The PDK used here is ASAP7 with modified .lib files: the timing, capacitance and power values were changed, while the .lef, .gds and wire RC files are unchanged. All results below are for the modified .lib, and differ from what the original PDK gives.

[config.mk]
export PLATFORM = asap7
export DESIGN_NAME = alu_operand_stage
export DESIGN_NICKNAME = d
export VERILOG_FILES = /design/src/rtl/alu_operand_stage.sv
export SDC_FILE = /design/constraint.sdc
export NUM_CORES = 1
export LEC_CHECK = 0
export BUFFER_PORTS_ARGS = -buffer_cell BUFx2_ASAP7_75t_R
export CAP_MARGIN = 20
export CORE_ASPECT_RATIO = 0.7
export CORE_UTILIZATION = 50
export CORNER = TC
export CTS_BUF_LIST = BUFx4_ASAP7_75t_R
export CTS_CLUSTER_SIZE = 14
export DETAILED_ROUTE_END_ITERATION = 10
export GPL_ROUTABILITY_DRIVEN = 0
export PLACE_DENSITY = 0.9
export SYNTH_ARGS = -nofsm -noshare
export SYNTH_HDL_FRONTEND = slang
export SYNTH_SLANG_ARGS = --single-unit
export TC_NLDM_LIB_FILES = /design/modified/asap7sc7p5t_AO_RVT_TT_nldm_211120.lib /design/modified/asap7sc7p5t_INVBUF_RVT_TT_nldm_220122.lib /design/modified/asap7sc7p5t_OA_RVT_TT_nldm_211120.lib /design/modified/asap7sc7p5t_SIMPLE_RVT_TT_nldm_211120.lib /design/modified/asap7sc7p5t_SEQ_RVT_TT_nldm_220123.lib
[constraint.sdc]
# times in ps, capacitances in fF
create_clock -name CLK -period 973 [get_ports CLK]
set_input_delay 97.3 -clock CLK [delete_from_list [all_inputs] [get_ports CLK]]
set_output_delay 97.3 -clock CLK [all_outputs]
set_load 2 [all_outputs]
[src/rtl/alu_operand_stage.sv]
// ID/EX pipeline register feeding the ALU: operand capture, RAW forwarding and load-use stall.
// Optional macro ALU_OPSTAGE_FWD_EN enables forwarding; without it, RAW hazards stall until writeback.
`ifndef ALU_ADD
`define ALU_ADD 0
`endif

module alu_operand_stage #(
    parameter int DATA_W = 32,
    parameter int SEL_W  = 6,
    parameter int REG_AW = 5
) (
    input  logic              CLK,
    input  logic              RST,
    input  logic              id_valid,
    input  logic [SEL_W-1:0]  id_alusel,
    input  logic [REG_AW-1:0] id_rs1,
    input  logic [REG_AW-1:0] id_rs2,
    input  logic [DATA_W-1:0] id_rs1_data,
    input  logic [DATA_W-1:0] id_rs2_data,
    input  logic [DATA_W-1:0] id_imm,
    input  logic [DATA_W-1:0] id_pc,
    input  logic              id_srca_pc,
    input  logic              id_srcb_imm,
    input  logic [REG_AW-1:0] id_rd,
    input  logic              id_regwrite,
    input  logic              id_memread,
    input  logic [REG_AW-1:0] exm_rd,
    input  logic              exm_regwrite,
    input  logic [DATA_W-1:0] exm_result,
    input  logic [REG_AW-1:0] mwb_rd,
    input  logic              mwb_regwrite,
    input  logic [DATA_W-1:0] mwb_result,
    input  logic              flush,
    input  logic              hold,
    output logic              stall,
    output logic              ex_valid,
    output logic [SEL_W-1:0]  ALUctl,
    output logic [DATA_W-1:0] A,
    output logic [DATA_W-1:0] B,
    output logic [REG_AW-1:0] ex_rd,
    output logic              ex_regwrite,
    output logic              ex_memread,
    output logic [DATA_W-1:0] ex_store_data
);
    localparam logic [SEL_W-1:0] ADD_SEL = SEL_W'(`ALU_ADD);

    logic              valid_q, valid_d;
    logic              regwrite_q, regwrite_d;
    logic              memread_q, memread_d;
    logic [SEL_W-1:0]  alusel_q;
    logic [REG_AW-1:0] rs1_q, rs2_q, rd_q;
    logic [DATA_W-1:0] rs1_data_q, rs2_data_q, imm_q, pc_q;
    logic              srca_pc_q, srcb_imm_q;

    logic              ex_hit, lu, kill, load_en;
    logic [DATA_W-1:0] fwd_rs1, fwd_rs2;

    assign ex_hit = (rd_q != '0) & ((rd_q == id_rs1) | (rd_q == id_rs2));

`ifdef ALU_OPSTAGE_FWD_EN
    logic exm_ok, mwb_ok;

    assign lu = id_valid & valid_q & memread_q & ex_hit;

    assign exm_ok  = exm_regwrite & (exm_rd != '0);
    assign mwb_ok  = mwb_regwrite & (mwb_rd != '0);
    // EX/MEM is younger than MEM/WB, so it is checked first
    assign fwd_rs1 = (exm_ok && exm_rd == rs1_q) ? exm_result :
                     (mwb_ok && mwb_rd == rs1_q) ? mwb_result : rs1_data_q;
    assign fwd_rs2 = (exm_ok && exm_rd == rs2_q) ? exm_result :
                     (mwb_ok && mwb_rd == rs2_q) ? mwb_result : rs2_data_q;
`else
    logic exm_hit;
    logic unused_fwd;

    // Any in-flight producer blocks the consumer until the write-first RF supplies the value
    assign exm_hit = exm_regwrite & (exm_rd != '0) & ((exm_rd == id_rs1) | (exm_rd == id_rs2));
    assign lu      = id_valid & (((valid_q & memread_q) | regwrite_q) & ex_hit | exm_hit);

    assign fwd_rs1    = rs1_data_q;
    assign fwd_rs2    = rs2_data_q;
    assign unused_fwd = ^{mwb_rd, mwb_regwrite, mwb_result, exm_result, rs1_q, rs2_q};
`endif

    assign stall   = lu | hold;
    assign kill    = flush | (~hold & lu);
    assign load_en = ~flush & ~hold & ~lu;

    always_comb begin
        valid_d    = valid_q;
        regwrite_d = regwrite_q;
        memread_d  = memread_q;
        if (kill) begin
            valid_d    = 1'b0;
            regwrite_d = 1'b0;
            memread_d  = 1'b0;
        end else if (load_en) begin
            valid_d    = id_valid;
            regwrite_d = id_valid & id_regwrite;
            memread_d  = id_valid & id_memread;
        end
    end

    always_ff @(posedge CLK or posedge RST) begin
        if (RST) begin
            valid_q    <= 1'b0;
            regwrite_q <= 1'b0;
            memread_q  <= 1'b0;
        end else begin
            valid_q    <= valid_d;
            regwrite_q <= regwrite_d;
            memread_q  <= memread_d;
        end
    end

    // Data fields change only on a real load; bubbles and flushes leave them intact
    always_ff @(posedge CLK or posedge RST) begin
        if (RST) begin
            alusel_q   <= '0;
            rs1_q      <= '0;
            rs2_q      <= '0;
            rs1_data_q <= '0;
            rs2_data_q <= '0;
            imm_q      <= '0;
            pc_q       <= '0;
            srca_pc_q  <= 1'b0;
            srcb_imm_q <= 1'b0;
            rd_q       <= '0;
        end else if (load_en) begin
            alusel_q   <= id_alusel;
            rs1_q      <= id_rs1;
            rs2_q      <= id_rs2;
            rs1_data_q <= id_rs1_data;
            rs2_data_q <= id_rs2_data;
            imm_q      <= id_imm;
            pc_q       <= id_pc;
            srca_pc_q  <= id_srca_pc;
            srcb_imm_q <= id_srcb_imm;
            rd_q       <= id_rd;
        end
    end

    assign ex_valid      = valid_q;
    assign ALUctl        = valid_q ? alusel_q : ADD_SEL;
    assign A             = srca_pc_q ? pc_q : fwd_rs1;
    assign B             = srcb_imm_q ? imm_q : fwd_rs2;
    assign ex_store_data = fwd_rs2;
    assign ex_rd         = rd_q;
    assign ex_regwrite   = regwrite_q;
    assign ex_memread    = memread_q;

endmodule
[asap7_excerpts/config.mk]
# Excerpt of asap7/config.mk
# The design's config.mk overrides what is set with ?=.
export DONT_USE_CELLS          = *x1p*_ASAP7* *xp*_ASAP7*
export DONT_USE_CELLS          += SDF* ICG*
export PLACE_DENSITY ?= 0.60
export MIN_ROUTING_LAYER       ?= M2
export MIN_CLK_ROUTING_LAYER   ?= M4
export MAX_ROUTING_LAYER       ?= M7
[asap7_excerpts/tech.lef]
# Excerpt of asap7/lef/asap7_tech_1x_201209.lef
LAYER M1
  TYPE ROUTING ;
  DIRECTION VERTICAL ;
  PITCH 0.036 ;
  WIDTH 0.018 ;
END M1
LAYER M2
  TYPE ROUTING ;
  DIRECTION HORIZONTAL ;
  WIDTH 0.018 ;
  PITCH 0.045 0.036 ;
END M2
LAYER M3
  TYPE ROUTING ;
  DIRECTION VERTICAL ;
  PITCH 0.036 ;
  WIDTH 0.018 ;
END M3
LAYER M4
  TYPE ROUTING ;
  DIRECTION HORIZONTAL ;
  PITCH 0.048 ;
  WIDTH 0.024 ;
END M4
LAYER M5
  TYPE ROUTING ;
  DIRECTION VERTICAL ;
  PITCH 0.048 ;
  WIDTH 0.024 ;
END M5
LAYER M6
  TYPE ROUTING ;
  DIRECTION HORIZONTAL ;
  PITCH 0.064 ;
  WIDTH 0.032 ;
END M6
LAYER M7
  TYPE ROUTING ;
  DIRECTION VERTICAL ;
  PITCH 0.064 ;
  WIDTH 0.032 ;
  TYPE ROUTING ;
  DIRECTION VERTICAL ;
END M7
# Excerpt of asap7/lef/asap7sc7p5t_28_R_1x_220121a.lef
SITE asap7sc7p5t
  CLASS CORE ;
  SIZE 0.054 BY 0.270 ;
END asap7sc7p5t
[asap7_excerpts/setRC.tcl]
# Excerpt of asap7/setRC.tcl
# Resistance in kohm and capacitance in fF, per um of wire. Final timing uses extracted values instead.
set_layer_rc -layer M2 -resistance 4.62311E-02 -capacitance 1.84542E-01
set_layer_rc -layer M3 -resistance 3.63251E-02 -capacitance 1.53955E-01
set_layer_rc -layer M4 -resistance 2.03083E-02 -capacitance 1.89434E-01
set_layer_rc -layer M5 -resistance 1.93005E-02 -capacitance 1.71593E-01
set_layer_rc -layer M6 -resistance 1.18619E-02 -capacitance 1.76146E-01
set_layer_rc -layer M7 -resistance 1.25311E-02 -capacitance 1.47030E-01
set_wire_rc -signal -resistance 3.23151E-02 -capacitance 1.73323E-01
set_wire_rc -clock -resistance 5.13971E-02 -capacitance 1.44549E-01
[asap7_excerpts/modified/cells.lib]
/* modified .lib (not the original values) */
/* Excerpt of the modified library that the flow read. It holds, for a selection of cell families,
   the type with the most instances after synthesis of the first run. It also covers part of the
   worst setup path after layout of the first run. Delay tables are given for some arcs of that
   path, cut to the rows and columns near its slews and loads. Where several tables fit an arc's
   edges, the slowest sets its delay; tables that set no delay on this path are left out. Further
   tables are examples, with their first few index points only. All files have the units and
   conditions of the first. Everything else is left out. */
/* /design/modified/asap7sc7p5t_AO_RVT_TT_nldm_211120.lib (modified) */
library (asap7sc7p5t_AO_RVT_TT_nldm_211120) {
  delay_model : table_lookup;
  capacitive_load_unit (1,ff);
  leakage_power_unit : "1pW";
  time_unit : "1ps";
  voltage_unit : "1V";
  nom_voltage : 0.7;
  lu_table_template (delay_template_7x7_x1) {
    variable_1 : input_net_transition;
    variable_2 : total_output_net_capacitance;
  }
  power_lut_template (power_template_7x7_x1) {
    variable_1 : input_transition_time;
    variable_2 : total_output_net_capacitance;
  }
  cell (AOI21x1_ASAP7_75t_R) {
    area : 0.11664;
    leakage_power () {
      value : 102.837;
    }
    pin (Y) {
      direction : output;
      function : "(!A1 * !B) + (!A2 * !B)";
      timing () {
        related_pin : "A2";
        timing_sense : negative_unate;
        timing_type : combinational;
        cell_fall (delay_template_7x7_x1) {
          index_1 ("160, 320");
          index_2 ("0.72, 1.44");
          values ( \
            "20.3232, 25.0228", \
            "25.529, 31.8797" \
          );
        }
      }
      internal_power () {
        related_pin : "B";
        when : "(!A1 * !A2)";
        rise_power (power_template_7x7_x1) {
          index_1 ("5, 10");
          index_2 ("0.36, 0.72");
          values ( \
            "0.248584, 0.252452", \
            "0.242954, 0.247765" \
          );
        }
      }
    }
    pin (A1) {
      direction : input;
      capacitance : 1.01239;
    }
    pin (A2) {
      direction : input;
      capacitance : 0.876593;
    }
    pin (B) {
      direction : input;
      capacitance : 1.03228;
    }
  }
}
/* /design/modified/asap7sc7p5t_INVBUF_RVT_TT_nldm_220122.lib (modified) */
library (asap7sc7p5t_INVBUF_RVT_TT_nldm_211120) {
  lu_table_template (delay_template_7x7_x1) {
    variable_1 : input_net_transition;
    variable_2 : total_output_net_capacitance;
  }
  cell (BUFx2_ASAP7_75t_R) {
    area : 0.0729;
    leakage_power () {
      value : 167.804;
    }
    pin (Y) {
      direction : output;
      function : "A";
    }
    pin (A) {
      direction : input;
      capacitance : 0.544965;
    }
  }
  cell (BUFx6f_ASAP7_75t_R) {
    area : 0.1458;
    pin (Y) {
      direction : output;
      function : "A";
      timing () {
        related_pin : "A";
        timing_sense : positive_unate;
        timing_type : combinational;
        cell_fall (delay_template_7x7_x1) {
          index_1 ("10, 20");
          index_2 ("92.16, 184.32");
          values ( \
            "43.1982, 75.0223", \
            "45.3776, 77.2021" \
          );
        }
      }
    }
    pin (A) {
      direction : input;
      capacitance : 1.22693;
    }
  }
  cell (INVx1_ASAP7_75t_R) {
    area : 0.04374;
    leakage_power () {
      value : 57.2979;
    }
    pin (Y) {
      direction : output;
      function : "!A";
      timing () {
        related_pin : "A";
        timing_sense : negative_unate;
        timing_type : combinational;
        cell_rise (delay_template_7x7_x1) {
          index_1 ("5, 10");
          index_2 ("0.72, 1.44, 2.88");
          values ( \
            "5.24943, 7.47935, 11.8374", \
            "6.61151, 8.82808, 13.1578" \
          );
        }
      }
    }
    pin (A) {
      direction : input;
      capacitance : 0.464946;
    }
  }
}
/* /design/modified/asap7sc7p5t_OA_RVT_TT_nldm_211120.lib (modified) */
library (asap7sc7p5t_OA_RVT_TT_nldm_211120) {
  lu_table_template (delay_template_7x7_x1) {
    variable_1 : input_net_transition;
    variable_2 : total_output_net_capacitance;
  }
  cell (OA21x2_ASAP7_75t_R) {
    area : 0.10206;
    leakage_power () {
      value : 232.947;
    }
    pin (Y) {
      direction : output;
      function : "(A1 * B) + (A2 * B)";
    }
    pin (A1) {
      direction : input;
      capacitance : 0.449294;
    }
    pin (A2) {
      direction : input;
      capacitance : 0.473762;
    }
    pin (B) {
      direction : input;
      capacitance : 0.46385;
    }
  }
  cell (OAI21x1_ASAP7_75t_R) {
    area : 0.11664;
    pin (Y) {
      direction : output;
      function : "(!A1 * !A2) + (!B)";
      timing () {
        related_pin : "A2";
        timing_sense : negative_unate;
        timing_type : combinational;
        cell_fall (delay_template_7x7_x1) {
          index_1 ("5, 10, 20, 40");
          index_2 ("0.72, 1.44");
          values ( \
            "6.66768, 8.42302", \
            "7.68632, 9.45664", \
            "9.34004, 11.3384", \
            "11.8122, 14.2262" \
          );
        }
      }
    }
    pin (A1) {
      direction : input;
      capacitance : 0.901044;
    }
    pin (A2) {
      direction : input;
      capacitance : 0.771523;
    }
    pin (B) {
      direction : input;
      capacitance : 1.01306;
    }
  }
}
/* /design/modified/asap7sc7p5t_SIMPLE_RVT_TT_nldm_211120.lib (modified) */
library (asap7sc7p5t_SIMPLE_RVT_TT_nldm_211120) {
  lu_table_template (delay_template_7x7_x1) {
    variable_1 : input_net_transition;
    variable_2 : total_output_net_capacitance;
  }
  power_lut_template (power_template_7x7_x1) {
    variable_1 : input_transition_time;
    variable_2 : total_output_net_capacitance;
  }
  cell (AND4x1_ASAP7_75t_R) {
    area : 0.10206;
    leakage_power () {
      value : 96.7342;
    }
    pin (Y) {
      direction : output;
      function : "(A * B * C * D)";
      internal_power () {
        related_pin : "D";
        rise_power (power_template_7x7_x1) {
          index_1 ("5, 10");
          index_2 ("0.72, 1.44");
          values ( \
            "0.0946792, 0.0980315", \
            "0.091688, 0.0949466" \
          );
        }
      }
    }
    pin (A) {
      direction : input;
      capacitance : 0.59462;
    }
    pin (B) {
      direction : input;
      capacitance : 0.552521;
    }
    pin (C) {
      direction : input;
      capacitance : 0.549304;
    }
    pin (D) {
      direction : input;
      capacitance : 0.567779;
    }
  }
  cell (AND5x1_ASAP7_75t_R) {
    area : 0.11664;
    pin (Y) {
      direction : output;
      function : "(A * B * C * D * E)";
      timing () {
        related_pin : "E";
        timing_sense : positive_unate;
        timing_type : combinational;
        cell_rise (delay_template_7x7_x1) {
          index_1 ("5, 10, 20");
          index_2 ("5.76, 11.52");
          values ( \
            "55.7874, 77.4534", \
            "56.6875, 78.3468", \
            "58.1517, 79.8038" \
          );
        }
      }
    }
    pin (A) {
      direction : input;
      capacitance : 0.515454;
    }
    pin (B) {
      direction : input;
      capacitance : 0.467662;
    }
    pin (C) {
      direction : input;
      capacitance : 0.466734;
    }
    pin (D) {
      direction : input;
      capacitance : 0.468173;
    }
    pin (E) {
      direction : input;
      capacitance : 0.505024;
    }
  }
  cell (NAND2x1_ASAP7_75t_R) {
    area : 0.08748;
    leakage_power () {
      value : 67.5143;
    }
    pin (Y) {
      direction : output;
      function : "(!A) + (!B)";
    }
    pin (A) {
      direction : input;
      capacitance : 0.712932;
    }
    pin (B) {
      direction : input;
      capacitance : 0.713038;
    }
  }
  cell (NAND3x2_ASAP7_75t_R) {
    area : 0.2916;
    pin (Y) {
      direction : output;
      function : "(!A) + (!B) + (!C)";
      timing () {
        related_pin : "B";
        timing_sense : negative_unate;
        timing_type : combinational;
        cell_rise (delay_template_7x7_x1) {
          index_1 ("40, 80, 160, 320");
          index_2 ("46.08, 92.16");
          values ( \
            "79.4093, 142.579", \
            "89.4088, 153.07", \
            "110.541, 173.71", \
            "150.438, 215.853" \
          );
        }
      }
    }
    pin (A) {
      direction : input;
      capacitance : 1.90356;
    }
    pin (B) {
      direction : input;
      capacitance : 1.86075;
    }
    pin (C) {
      direction : input;
      capacitance : 1.71696;
    }
  }
  cell (NOR2x1_ASAP7_75t_R) {
    area : 0.08748;
    leakage_power () {
      value : 108.323;
    }
    pin (Y) {
      direction : output;
      function : "(!A * !B)";
      timing () {
        related_pin : "A";
        timing_sense : negative_unate;
        timing_type : combinational;
        cell_rise (delay_template_7x7_x1) {
          index_1 ("5, 10, 20");
          index_2 ("0.72, 1.44");
          values ( \
            "9.59102, 12.4904", \
            "11.1448, 14.0671", \
            "13.6119, 16.8636" \
          );
        }
      }
    }
    pin (A) {
      direction : input;
      capacitance : 0.811102;
    }
    pin (B) {
      direction : input;
      capacitance : 0.823916;
    }
  }
  cell (OR5x1_ASAP7_75t_R) {
    area : 0.11664;
    leakage_power () {
      value : 62.9941;
    }
    pin (Y) {
      direction : output;
      function : "(A) + (B) + (C) + (D) + (E)";
      timing () {
        related_pin : "A";
        timing_sense : positive_unate;
        timing_type : combinational;
        cell_rise (delay_template_7x7_x1) {
          index_1 ("5, 10, 20");
          index_2 ("0.72, 1.44, 2.88");
          values ( \
            "9.59395, 11.4712, 14.919", \
            "10.5983, 12.4607, 15.8983", \
            "12.5178, 14.3664, 17.7914" \
          );
        }
      }
    }
    pin (A) {
      direction : input;
      capacitance : 0.464995;
    }
    pin (B) {
      direction : input;
      capacitance : 0.4227;
    }
    pin (C) {
      direction : input;
      capacitance : 0.421205;
    }
    pin (D) {
      direction : input;
      capacitance : 0.421772;
    }
    pin (E) {
      direction : input;
      capacitance : 0.45535;
    }
  }
  cell (TIEHIx1_ASAP7_75t_R) {
    area : 0.04374;
    leakage_power () {
      value : 0.63132;
    }
    pin (H) {
      direction : output;
      function : "1";
    }
  }
  cell (XNOR2x2_ASAP7_75t_R) {
    area : 0.16038;
    leakage_power () {
      value : 217.614;
    }
    pin (Y) {
      direction : output;
      function : "(A * B) + (!A * !B)";
      timing () {
        related_pin : "A";
        timing_sense : negative_unate;
        timing_type : combinational;
        when : "!B";
        cell_rise (delay_template_7x7_x1) {
          index_1 ("5, 10, 20");
          index_2 ("1.44, 2.88, 5.76");
          values ( \
            "26.0403, 29.0265, 34.4291", \
            "27.2484, 30.2267, 35.6453", \
            "29.5288, 32.5039, 37.9146" \
          );
        }
      }
    }
    pin (A) {
      direction : input;
      capacitance : 0.904569;
    }
    pin (B) {
      direction : input;
      capacitance : 0.874524;
    }
  }
}
/* /design/modified/asap7sc7p5t_SEQ_RVT_TT_nldm_220123.lib (modified) */
library (asap7sc7p5t_SEQ_RVT_TT_nldm_220123) {
  lu_table_template (delay_template_7x7) {
    variable_1 : input_net_transition;
    variable_2 : total_output_net_capacitance;
  }
  power_lut_template (passive_power_template_7x1) {
    variable_1 : input_transition_time;
  }
  cell (DFFASRHQNx1_ASAP7_75t_R) {
    area : 0.37908;
    leakage_power () {
      value : 201.988;
    }
    pin (QN) {
      direction : output;
      function : "IQN";
      timing () {
        related_pin : "CLK";
        timing_sense : non_unate;
        timing_type : rising_edge;
        cell_rise (delay_template_7x7) {
          index_1 ("5, 10");
          index_2 ("0.72, 1.44");
          values ( \
            "40.5159, 44.6134", \
            "41.8785, 45.9745" \
          );
        }
      }
    }
    pin (CLK) {
      direction : input;
      capacitance : 0.444383;
      internal_power () {
        when : "(!D * !RESETN * !SETN * !QN)";
        rise_power (passive_power_template_7x1) {
          index_1 ("5, 10, 20");
          values ( \
            "0.232302, 0.229774, 0.225528" \
          );
        }
      }
    }
    pin (D) {
      direction : input;
      capacitance : 0.539212;
    }
    pin (RESETN) {
      direction : input;
      capacitance : 0.710198;
    }
    pin (SETN) {
      direction : input;
      capacitance : 1.03627;
    }
    ff (IQN,IQNN) {
      clear : "!SETN";
      clocked_on : "CLK";
      next_state : "!D";
      preset : "!RESETN";
    }
  }
}
# results with the modified .lib
After elaboration in Yosys (flattened, before gate mapping):

Index checks and enable logic that the tools add are counted.

* output and inout bits: 111
* register bits: 144
* logic and storage cells: 47

* reduce and logical (&&, ||, !) cells: 3
* equality and inequality tests: 4
* mux-type cells: 9
* bitwise operators: 20

Operators by type and width (number)
* 2-to-1 mux 32 bit: 2
* == test 5 bit: 4
* AND 1 bit: 11
* nonzero test 5 bit: 2
* 2-to-1 mux 1 bit: 6
* 2-to-1 mux 6 bit: 1
* OR 1 bit: 6
* inverter 1 bit: 3
* nonzero test 2 bit: 1

Depth between registers and ports, before layout:

Gate-level depths: netlist of the first run.

* depth after elaboration: 10
* mapped depth: 9

Worst setup path before layout of the first run:

Ideal clock, no wire load.

* path type: input port to output port
* from: input port id_rs2[2]
* to: output port stall
* path slack: 644.2 ps
* required time: 875.7 ps
* stages: 7
* arrival: 231.5 ps
* cell sequence: XNOR2x2 AND5x1 OAI21x1 BUFx2 BUFx2 AND3x1 INVx1

* longest elaborated chain between the ends: 7
* elaborated cells on any way between the ends: 10
* classes of those cells: eq/ne: 2; bitwise: 8

RTL lines
* from (decl): line 17 `input logic [REG_AW-1:0] id_rs2,`
* == test 5 bit: line 58 `assign ex_hit = (rd_q != '0) & ((rd_q == id_rs1) | (rd_q == id_rs2));`
* OR 1 bit: line 58
* AND 1 bit: line 58
* AND 1 bit: line 78 `assign lu = id_valid & (((valid_q & memread_q) | regwrite_q) & ex_hit | exm_hit);`
* OR 1 bit (*): line 78
* AND 1 bit (*): line 78
* OR 1 bit (*): line 85 `assign stall = lu | hold;`
* to (decl): line 35 `output logic stall,`

Every way passes the cells marked *; elsewhere a longest branch is shown, timed or not.

Final worst setup path of the first run:

* from: input port id_rs1[1]
* to: register imm_q[7]

* longest elaborated chain between the ends: 8
* elaborated cells on any way between the ends: 11
* classes of those cells: eq/ne: 2; bitwise: 9

RTL lines
* from (decl): line 16 `input logic [REG_AW-1:0] id_rs1,`
* == test 5 bit: line 58
* OR 1 bit: line 58
* AND 1 bit: line 58
* AND 1 bit: line 78
* OR 1 bit (*): line 78
* AND 1 bit (*): line 78
* inverter 1 bit (*): line 87 `assign load_en = ~flush & ~hold & ~lu;`
* AND 1 bit (*): line 87
* to (signal assigned): line 135 `imm_q <= id_imm;`
* to (decl): line 52 `logic [DATA_W-1:0] rs1_data_q, rs2_data_q, imm_q, pc_q;`

Marks and branches as above.
A chain may end at the register's enable or synchronous reset.

Use of the excerpt's cells after synthesis of the first run:

Cells by type
* INVx1: number 250, area of all instances 10.935 um2
* DFFASRHQNx1: number 144, area of all instances 54.588 um2
* AND4x1: number 142, area of all instances 14.493 um2
* AOI21x1: number 141, area of all instances 16.446 um2
* OA21x2: number 68, area of all instances 6.940 um2
* BUFx2: number 66, area of all instances 4.811 um2
* NAND2x1: number 64, area of all instances 5.599 um2
* XNOR2x2: number 20, area of all instances 3.208 um2
* BUFx6f: number 10, area of all instances 1.458 um2
* NOR2x1: number 7, area of all instances 0.612 um2
* AND5x1: number 5, area of all instances 0.583 um2
* OR5x1: number 3, area of all instances 0.350 um2
* NAND3x2: number 1, area of all instances 0.292 um2
* OAI21x1: number 1, area of all instances 0.117 um2
* TIEHIx1: number 1, area of all instances 0.044 um2
* types not in the excerpt (5): number 8, area of all instances 0.700 um2
* total: number 931, area of all instances 121.174 um2

Slew, load and delay along the final worst setup path of the first run:

Loads are pin plus wire capacitance. Wire resistance can move a delay away from a plain table lookup.

* path type: input port to flip-flop
* arrival at the input port: 97.3 ps

Arc by arc
* BUFx2: pins A -> Y, edge in and out fall -> fall, wire delay to the input 0.1 ps, input transition 0.2 ps, fanout 2, output load 2.21 fF, arc delay 11.6 ps, output arrival 108.9 ps
* XNOR2x2: pins A -> Y, edge in and out fall -> rise, wire delay to the input 0.2 ps, input transition 7.9 ps, fanout 1, output load 0.68 fF, arc delay 25.1 ps, output arrival 134.3 ps
* AND5x1: pins E -> Y, edge in and out rise -> rise, wire delay to the input 0.1 ps, input transition 8.2 ps, fanout 1, output load 0.98 fF, arc delay 38.4 ps, output arrival 172.7 ps
* OAI21x1: pins A2 -> Y, edge in and out rise -> fall, wire delay to the input 0.1 ps, input transition 17.0 ps, fanout 1, output load 1.26 fF, arc delay 10.3 ps, output arrival 183.0 ps
* BUFx6f: pins A -> Y, edge in and out fall -> fall, wire delay to the input 0.1 ps, input transition 12.1 ps, fanout 146, output load 105.74 fF, arc delay 24.3 ps, output arrival 207.4 ps
* NAND3x2: pins B -> Y, edge in and out fall -> rise, wire delay to the input 26.9 ps, input transition 122.0 ps, fanout 61, output load 64.98 fF, arc delay 89.5 ps, output arrival 323.9 ps
* BUFx6f: pins A -> Y, edge in and out rise -> rise, wire delay to the input 1.3 ps, input transition 248.0 ps, fanout 81, output load 85.00 fF, arc delay 47.2 ps, output arrival 372.4 ps
* AOI21x1: pins A2 -> Y, edge in and out rise -> fall, wire delay to the input 51.8 ps, input transition 177.1 ps, fanout 1, output load 0.78 fF, arc delay 21.3 ps, output arrival 445.4 ps

* arrival: 445.5 ps
* required time: 1010.1 ps
* path slack: 564.6 ps

# results with the modified .lib
==> results.py, run 1 <==
metrics = {
    "clocking": {
        "insertion_delay_ps": 47,
        "cts-resized-gates": 0,
        "worst_path_clk_slew_ps": 16,
        "postCtsHoldBufs": 0,
        "cts_buffers": 17,
        "cts_tree": "built",
        "ctsRootBufferMaster": "BUFx4_ASAP7_75t_R",
        "clk_path_buf_depth": 2,
        "post_cts_setup_buffer_count": 0,
        "clock-sinks": 144,
        "cts_htree_levels": 4,
    },
    "power_and_ir_drop": {
        "share_comb_of_total_power_pct": 32.3,
        "power.internal_uw": 274,
        "power.total_uw": 428,
        "power_switching_uw": 153,
        "power.share.switching_pct": 35.8,
        "peakVddDrop_mv": 1.14,
        "power_density_cells_nw_per_um2": 2890,
        "p_seq_share_pct": 42.5,
        "leakagePower_uw": 0.0960,
        "clock_power_share_pct": 25.2,
    },
    "synth": {
        "synthesis.instances": 931,
        "synth_xor_xnor_area_share_pct": 2.65,
        "yosys_warnings": 1,
        "synth_seq_area_share_pct": 45.0,
        "postSynthRegisterBits": 144,
        "mapped_area_sq_um": 121,
        "synthesis.area_per_instance_sq_um": 0.130,
        "synth_comb_area_leader": "compound AO/OA/AOI/OAI gates",
        "synth_cell_types": 20,
        "yosys.area_share.adder_pct": 0,
        "synth_compound_area_share_pct": 19.5,
        "synth_simple_gate_area_share_pct": 18.5,
    },
    "run_status": {
        "failed_checks": "max-slew violations",
        "status": "complete, but fails checks",
    },
    "route": {
        "avgRoutedWirePerCell_um": 2.04,
        "initialDrtViolationCount": 226,
        "ratio_of_routed_vias_to_standard_cells": 6.83,
        "postRouteAntennaNets": 0,
        "routed-wl-m4_um": 406,
        "drc_viols": 0,
        "m3_wirelength_mm": 1.30,
        "first_pass_detailed_route_iteration_total": 4,
        "wl_m2_um": 978,
        "routed_wire_length_mm": 2.86,
        "vias": 9603,
    },
    "cells_and_area": {
        "layout.nets": 1532,
        "final.fill_count": 1249,
        "most-common-layout-cells": "BUFx2_ASAP7_75t_R (274), INVx1_ASAP7_75t_R (249), DFFASRHQNx1_ASAP7_75t_R (144), TIEHIx1_ASAP7_75t_R (144), AND4x1_ASAP7_75t_R (142)",
        "finalCoreUtilization_pct": 62.8,
        "antenna_cells": 0,
        "flow.area_growth_from_synthesis_pct": 22.1,
        "layout-drive-gt1-share_pct": 31.1,
        "post_layout_nonfiller_instances": 1405,
        "mostFrequentLayoutCell": "BUFx2_ASAP7_75t_R",
    },
    "grt": {
        "globalRouteOverflowTotal": 0,
        "grt_first_pass_wirelength_mm": 4.47,
        "maximum_number_of_pins_on_one_net_before_global_route_repair": 147,
        "grt_pass1_vias": 8733,
        "globalRouteTotalUtil_pct": 11.2,
    },
    "setup_path": {
        "critical_path.startpoint_type": "input pin",
        "crit_path_max_fanout": 146,
        "critPathCaptureType": "register",
        "cpMostUsedCell": "BUFx6f_ASAP7_75t_R",
        "crit_path_required_time_ps": 1010,
        "crit_arrival_ps": 445,
        "cpPeakStageDelay_ps": 90,
        "timing_worst_setup_path_type": "input pin to register",
        "crit_path_cell_trace": "BUFx2 -> XNOR2x2 -> AND5x1 -> OAI21x1 -> BUFx6f -> NAND3x2 -> BUFx6f -> AOI21x1",
        "cpMaxStageDelayCell": "NAND3x2_ASAP7_75t_R",
    },
    "timing": {
        "slew_violations": 12,
        "finalCriticalPeriod_ps": 408,
        "fin_skew_ps": 4.02,
        "finalSetupTns_ps": 0,
        "setup_ws_ps": 565,
        "setup-violations-final": 0,
        "achievable-frequency_ghz": 2.45,
        "slew_limit_headroom_pct": -0.964,
        "report.final.hold_viol_count": 0,
        "max_slew.worst_pin.slew_ps": 323,
        "grt_setup_unrepaired": "false",
        "layout_worst_path_cycle_share_pct": 42.0,
    },
    "placed_design": {
        "io_buffer_count": 274,
        "place_ws_ps": 527,
        "detailedPlacementHpwl_mm": 2.02,
        "dpl.cell_count": 1372,
    },
    "floorplan": {
        "die_height_um": 15.0,
        "rows": 47,
        "die-area_sq_um": 310,
        "dieWidth_um": 20.6,
        "design.portCount": 345,
        "fp.coreArea_sq_um": 236,
        "start_util_pct": 51.4,
    },
    "worst_hold_path": {
        "hold_path.class": "register to register",
    },
    "run": {
        "max_cap_viol_count": 0,
    },
}
cell usage after synthesis:
| cell | count | share of area, % |
|---|---|---|
| NOR2x1_ASAP7_75t_R | 7 | 0.51 |
| OAI21x1_ASAP7_75t_R | 1 | 0.096 |
| AND3x1_ASAP7_75t_R | 2 | 0.14 |
| BUFx2_ASAP7_75t_R | 66 | 4.0 |
| NAND2x1_ASAP7_75t_R | 64 | 4.6 |
| BUFx3_ASAP7_75t_R | 1 | 0.072 |
| OR3x1_ASAP7_75t_R | 1 | 0.072 |
| AO21x1_ASAP7_75t_R | 1 | 0.072 |
| OA21x2_ASAP7_75t_R | 68 | 5.7 |
| DFFASRHQNx1_ASAP7_75t_R | 144 | 45 |
| TIEHIx1_ASAP7_75t_R | 1 | 0.036 |
| OR5x1_ASAP7_75t_R | 3 | 0.29 |
| AND4x1_ASAP7_75t_R | 142 | 12 |
| AND5x1_ASAP7_75t_R | 5 | 0.48 |
| AND2x2_ASAP7_75t_R | 3 | 0.22 |
| NAND3x2_ASAP7_75t_R | 1 | 0.24 |
| BUFx6f_ASAP7_75t_R | 10 | 1.2 |
| XNOR2x2_ASAP7_75t_R | 20 | 2.6 |
| INVx1_ASAP7_75t_R | 250 | 9.0 |
| AOI21x1_ASAP7_75t_R | 141 | 14 |
power groups by stage:
stage | clock network [uW] | registers (uW) | logic (uW)
2_1_floorplan | 0 | 180 | 92.4
3_3_place_gp | 0 | 184 | 136
3_5_place_dp | 0 | 185 | 137
4_1_cts | 109 | 182 | 138
5_1_grt | 115 | 184 | 145
6_report | 108 | 182 | 138
registers in the layout, indices dropped and copies added (netlist names):
register / flops
ex_store_data: 32
fwd_rs1: 32
imm_q: 32
pc_q: 32
alusel_q: 6
ex_rd: 5
ex_memread: 1
ex_regwrite: 1
ex_valid: 1
srca_pc_q: 1
srcb_imm_q: 1
path summary, 6_finish.rpt:
| path | slack (ps) | from | depth (start not counted) | to |
|---|---|---|---|---|
| min | 44 | pc_q[15]$_DFFE_PP0P_ | 1 | pc_q[15]$_DFFE_PP0P_ |
| max in group asynchronous | 800 | RST | 3 | ex_store_data[22]$_DFFE_PP0P_ |
| min reg2reg | 44 | pc_q[15]$_DFFE_PP0P_ | 1 | pc_q[15]$_DFFE_PP0P_ |
| min in group asynchronous | 59 | RST | 2 | imm_q[4]$_DFFE_PP0P_ |
| max reg2reg | 566 | ex_rd[3]$_DFFE_PP0P_ | 7 | imm_q[7]$_DFFE_PP0P_ |
| max | 565 | id_rs1[1] | 8 | imm_q[7]$_DFFE_PP0P_ |
logic make-up after synthesis:
logic type / Yosys count
AND/OR/NAND/NOR: 228
buffers and inverters: 327
AO/OA/AOI/OAI: 211
XOR/XNOR: 20
other: 1
flip-flops: 144
worst max-delay path, delay by kind of cell:
family | cells | cell delay (ps)
and+or+nand+nor | 2 | 128
AOI/OAI and AO/OA | 2 | 32
buffers and inverters | 3 | 83
xor gates and xnor gates | 1 | 25
layer usage:
metal  up-vias  share of wire [%]  GRT usage [%]
M1        3588                  -              -
M7           -                  0              0
M5           0                6.3           4.63
M6           0                  0              0
M2        5044                 34           25.2
M4         183                 14           5.09
M3         788                 45           20.3
per-stage QoR:
| stage | hold slack (ps) | area (sq um) |
|---|---|---|
| 2_1_floorplan | 43.3 | 127 |
| 4_1_cts | 44.4 | 148 |
| 3_5_place_dp | 44.8 | 145 |
| 3_3_place_gp | 44.2 | 145 |
| 5_1_grt | 45.1 | 148 |
| 6_report | 44.1 | 148 |
area by class of cell:
type / instances / area, sq um / share of cell area, %
Inverter: 250 / 11.0 / 7.41
Clock buffer: 17 / 1.74 / 1.17
Clock inverter: 15 / 1.14 / 0.768
Tie cell: 144 / 6.30 / 4.26
Tap cell: 94 / 2.74 / 1.85
Multi-Input combinational cell: 459 / 49.3 / 33.3
Timing Repair Buffer: 282 / 21.3 / 14.4
Sequential cell: 144 / 54.6 / 36.9
Note: power is estimated with default switching activity, not from simulation.
==> inputs of run 2 (changes only) <==
--- a/config.mk
+++ b/config.mk
@@ -5,6 +5,7 @@
 export SDC_FILE = /design/constraint.sdc
 export NUM_CORES = 1
 export LEC_CHECK = 0
+export ABC_AREA = 1
 export BUFFER_PORTS_ARGS = -buffer_cell BUFx2_ASAP7_75t_R
 export CAP_MARGIN = 20
 export CORE_ASPECT_RATIO = 0.7
@@ -14,7 +15,7 @@
 export CTS_CLUSTER_SIZE = 14
 export DETAILED_ROUTE_END_ITERATION = 10
 export GPL_ROUTABILITY_DRIVEN = 0
-export PLACE_DENSITY = 0.9
+export PLACE_DENSITY = 0.88
 export SYNTH_ARGS = -nofsm -noshare
 export SYNTH_HDL_FRONTEND = slang
 export SYNTH_SLANG_ARGS = --single-unit
==> constraint.sdc (replaced) <==
# times in ps, capacitances in fF
create_clock -name CLK -period 410 [get_ports CLK]
set_input_delay 41 -clock CLK [delete_from_list [all_inputs] [get_ports CLK]]
set_output_delay 41 -clock CLK [all_outputs]
set_load 2 [all_outputs]
# results with the modified .lib
==> run 2 against run 1 <==
Die area increased by 19%. Final area increased by 18%. Clock power grew 140%. Wire length increased by 7.8%. Setup slack lost 460 ps. Flip-flop and latch count is the same. Critical path type is now register to output pin. Cell count increased by 7.7%. Clock-buffer cell count unchanged. The run now ends clean.
==> results.py, run 2 <==
metrics = {
    "setup_path": {
        "critical_path.startpoint_type": "register",
        "crit_path_cell_trace": "BUFx6f -> NOR2x1 -> AO21x1 -> BUFx2",
        "cpPeakStageDelay_ps": 91,
        "crit_path_max_fanout": 49,
        "critPathCaptureType": "output pin",
        "crit_path_required_time_ps": 369,
        "timing_worst_setup_path_type": "register to output pin",
        "cpMaxStageDelayCell": "DFFASRHQNx1_ASAP7_75t_R",
        "crit_arrival_ps": 260,
    },
    "cells_and_area": {
        "most-common-layout-cells": "BUFx2_ASAP7_75t_R (275), NAND2x1_ASAP7_75t_R (245), INVx1_ASAP7_75t_R (152)",
        "final.fill_count": 1438,
        "flow.area_growth_from_synthesis_pct": 18.7,
        "layout-drive-gt1-share_pct": 33.8,
        "antenna_cells": 0,
        "multiInputGateArea_sq_um": 78.7,
        "mostFrequentLayoutCell": "BUFx2_ASAP7_75t_R",
        "layout.nets": 1630,
        "finalCoreUtilization_pct": 60.8,
        "regArea_sq_um": 54.6,
    },
    "route": {
        "m3_wirelength_mm": 1.47,
        "ratio_of_routed_vias_to_standard_cells": 6.43,
        "routed-wl-m4_um": 406,
        "routed_wire_length_mm": 3.08,
        "avgRoutedWirePerCell_um": 2.04,
        "vias": 9728,
        "first_pass_detailed_route_iteration_total": 6,
        "wl_m2_mm": 1.03,
        "drc_viols": 0,
        "postRouteAntennaNets": 0,
        "initialDrtViolationCount": 261,
    },
    "timing": {
        "fin_skew_ps": 4.60,
        "grt_setup_unrepaired": "false",
        "finalCriticalPeriod_ps": 301,
        "worst_hold_margin_ps": 4.33,
        "finalSetupTns_ps": 0,
        "achievable-frequency_ghz": 3.32,
        "max_slew.worst_pin.slew_ps": 196,
        "layout_worst_path_cycle_share_pct": 73.4,
        "report.final.hold_viol_count": 0,
        "setup-violations-final": 0,
        "slew_violations": 0,
        "slew_limit_headroom_pct": 38.9,
    },
    "synth": {
        "synthTopCellsByCount": "NAND2x1_ASAP7_75t_R (245), INVx1_ASAP7_75t_R (151), DFFASRHQNx1_ASAP7_75t_R (144)",
        "postSynthRegisterBits": 144,
        "synth.top_cells.by_area": "DFFASRHQNx1_ASAP7_75t_R (37%), NAND2x1_ASAP7_75t_R (15%), NAND3x1_ASAP7_75t_R (10%)",
        "synthesis.instances": 1003,
        "most_frequently_used_cell_type_in_the_post_synthesis_netlist": "NAND2x1_ASAP7_75t_R",
        "yosys_warnings": 1,
        "synthesis.area_per_instance_sq_um": 0.147,
        "asyncSetResetFlopFracSynth_pct": 100,
        "synthDominantAreaCellType": "DFFASRHQNx1_ASAP7_75t_R",
        "synth_flop_cell": "DFFASRHQNx1_ASAP7_75t_R",
        "synth_seq_area_share_pct": 37.1,
        "synth_largest_type_area_fraction_pct": 37.1,
        "mapped_area_sq_um": 147,
        "synth_cell_types": 24,
    },
    "clocking": {
        "post_cts_setup_buffer_count": 0,
        "insertion_delay_ps": 47,
        "worst_path_clk_slew_ps": 19,
        "cts_tree": "built",
        "clock-sinks": 144,
        "cts_htree_levels": 4,
        "cts_buffers": 17,
        "ctsRootBufferMaster": "BUFx4_ASAP7_75t_R",
        "clk_path_buf_depth": 2,
    },
    "floorplan": {
        "dieWidth_um": 22.5,
        "design.portCount": 345,
        "fp.coreArea_sq_um": 287,
        "die_height_um": 16.4,
        "rows": 52,
        "start_util_pct": 51.2,
        "die-area_sq_um": 368,
    },
    "grt": {
        "globalRouteOverflowTotal": 0,
        "maximum_number_of_pins_on_one_net_before_global_route_repair": 66,
        "grt_pass1_vias": 9339,
        "grt_first_pass_wirelength_mm": 4.86,
        "globalRouteTotalUtil_pct": 10.4,
    },
    "run": {
        "max_cap_viol_count": 0,
    },
    "power_and_ir_drop": {
        "power.total_uw": 1070,
        "leakagePower_uw": 0.0955,
        "power_density_cells_nw_per_um2": 6090,
        "peakVddDrop_mv": 2.06,
    },
    "placed_design": {
        "detailedPlacementHpwl_mm": 2.33,
        "io_buffer_count": 274,
    },
    "run_status": {
        "status": "finished, final reports clean",
    },
    "worst_hold_path": {
        "hold_path.class": "input pin to register",
    },
}
-- run 2: metal layers --
| metal | GRT usage, % | vias to the layer above | part of all wire [%] |
|---|---|---|---|
| M7 | 0 | - | 0 |
| M6 | 0 | 0 | 0 |
| M5 | 3.33 | 0 | 5.8 |
| M4 | 4.41 | 188 | 13 |
| M3 | 20.0 | 705 | 48 |
| M2 | 23.2 | 5212 | 33 |
| M1 | - | 3623 | - |
-- run 2: worst max-delay path: cells and delay by family (launching register included) --
family	cells	cell delay, ps
compound gates	1	24
flops	1	91
simple gates	1	27
buf+inv	2	40
-- run 2: path summary, 6_finish.rpt --
| check | depth (start not counted) | startpoint | endpoint | slack, ps |
|---|---|---|---|---|
| worst min-delay path | 3 | id_rs2_data[0] | ex_store_data[0]$_DFFE_PP0P_ | 4 |
| worst max-delay path | 4 | srca_pc_q$_DFFE_PP0P_ | A[24] | 109 |
| worst max register to register | 10 | ex_valid$_DFFE_PP0P_ | imm_q[0]$_DFFE_PP0P_ | 123 |
| min in group asynchronous | 3 | RST | fwd_rs1[10]$_DFFE_PP0P_ | 12 |
| worst min register to register | 2 | ex_regwrite$_DFFE_PP0P_ | ex_regwrite$_DFFE_PP0P_ | 49 |
| max in group asynchronous | 4 | RST | imm_q[30]$_DFFE_PP0P_ | 290 |
-- run 2: metrics by stage --
step | setup slack [ps] | cell area, sq um | std cells
6_report | 109 | 175 | 1513
5_1_grt | 101 | 175 | 1513
4_1_cts | 110 | 175 | 1512
3_5_place_dp | 139 | 172 | 1480
3_3_place_gp | 138 | 172 | 1480
2_1_floorplan | 83.9 | 153 | 1146
-- run 2: report_power, final --
group          switching [uW]  internal, uW  total (uW)
sequential               28.5           346         374
combinational             235           196         432
clock                     152           107         259
total                     416           649        1070
-- run 2: area by class of cell --
type	count	area share [%]
multi-input combinational	640	45.1
timing repair buffer	292	12.6
tie	144	3.60
sequential	144	31.2
tap	104	1.74
clock buffer	17	0.993
clock inverter	15	0.776
inverter	157	4.05
-- run 2: kinds of logic (layout without fill, tap and decap cells) --
kind of cell | count (synthesis) | in the layout | synth area share, %
AO/OA/AOI/OAI | 72 | 72 | 4.44
XOR/XNOR | 4 | 4 | 0.456
buffers and inverters | 218 | 481 | 9.41
flip-flops | 144 | 144 | 37.1
other | 1 | 144 | 0.0297
AND/OR/NAND/NOR | 564 | 564 | 48.6
-- run 2: what timing repair did --
item / CTS / global route
endpoints found under the hold margin: 0 / 2
hold buffers: 0 / 1
resized for setup: 0 / 0
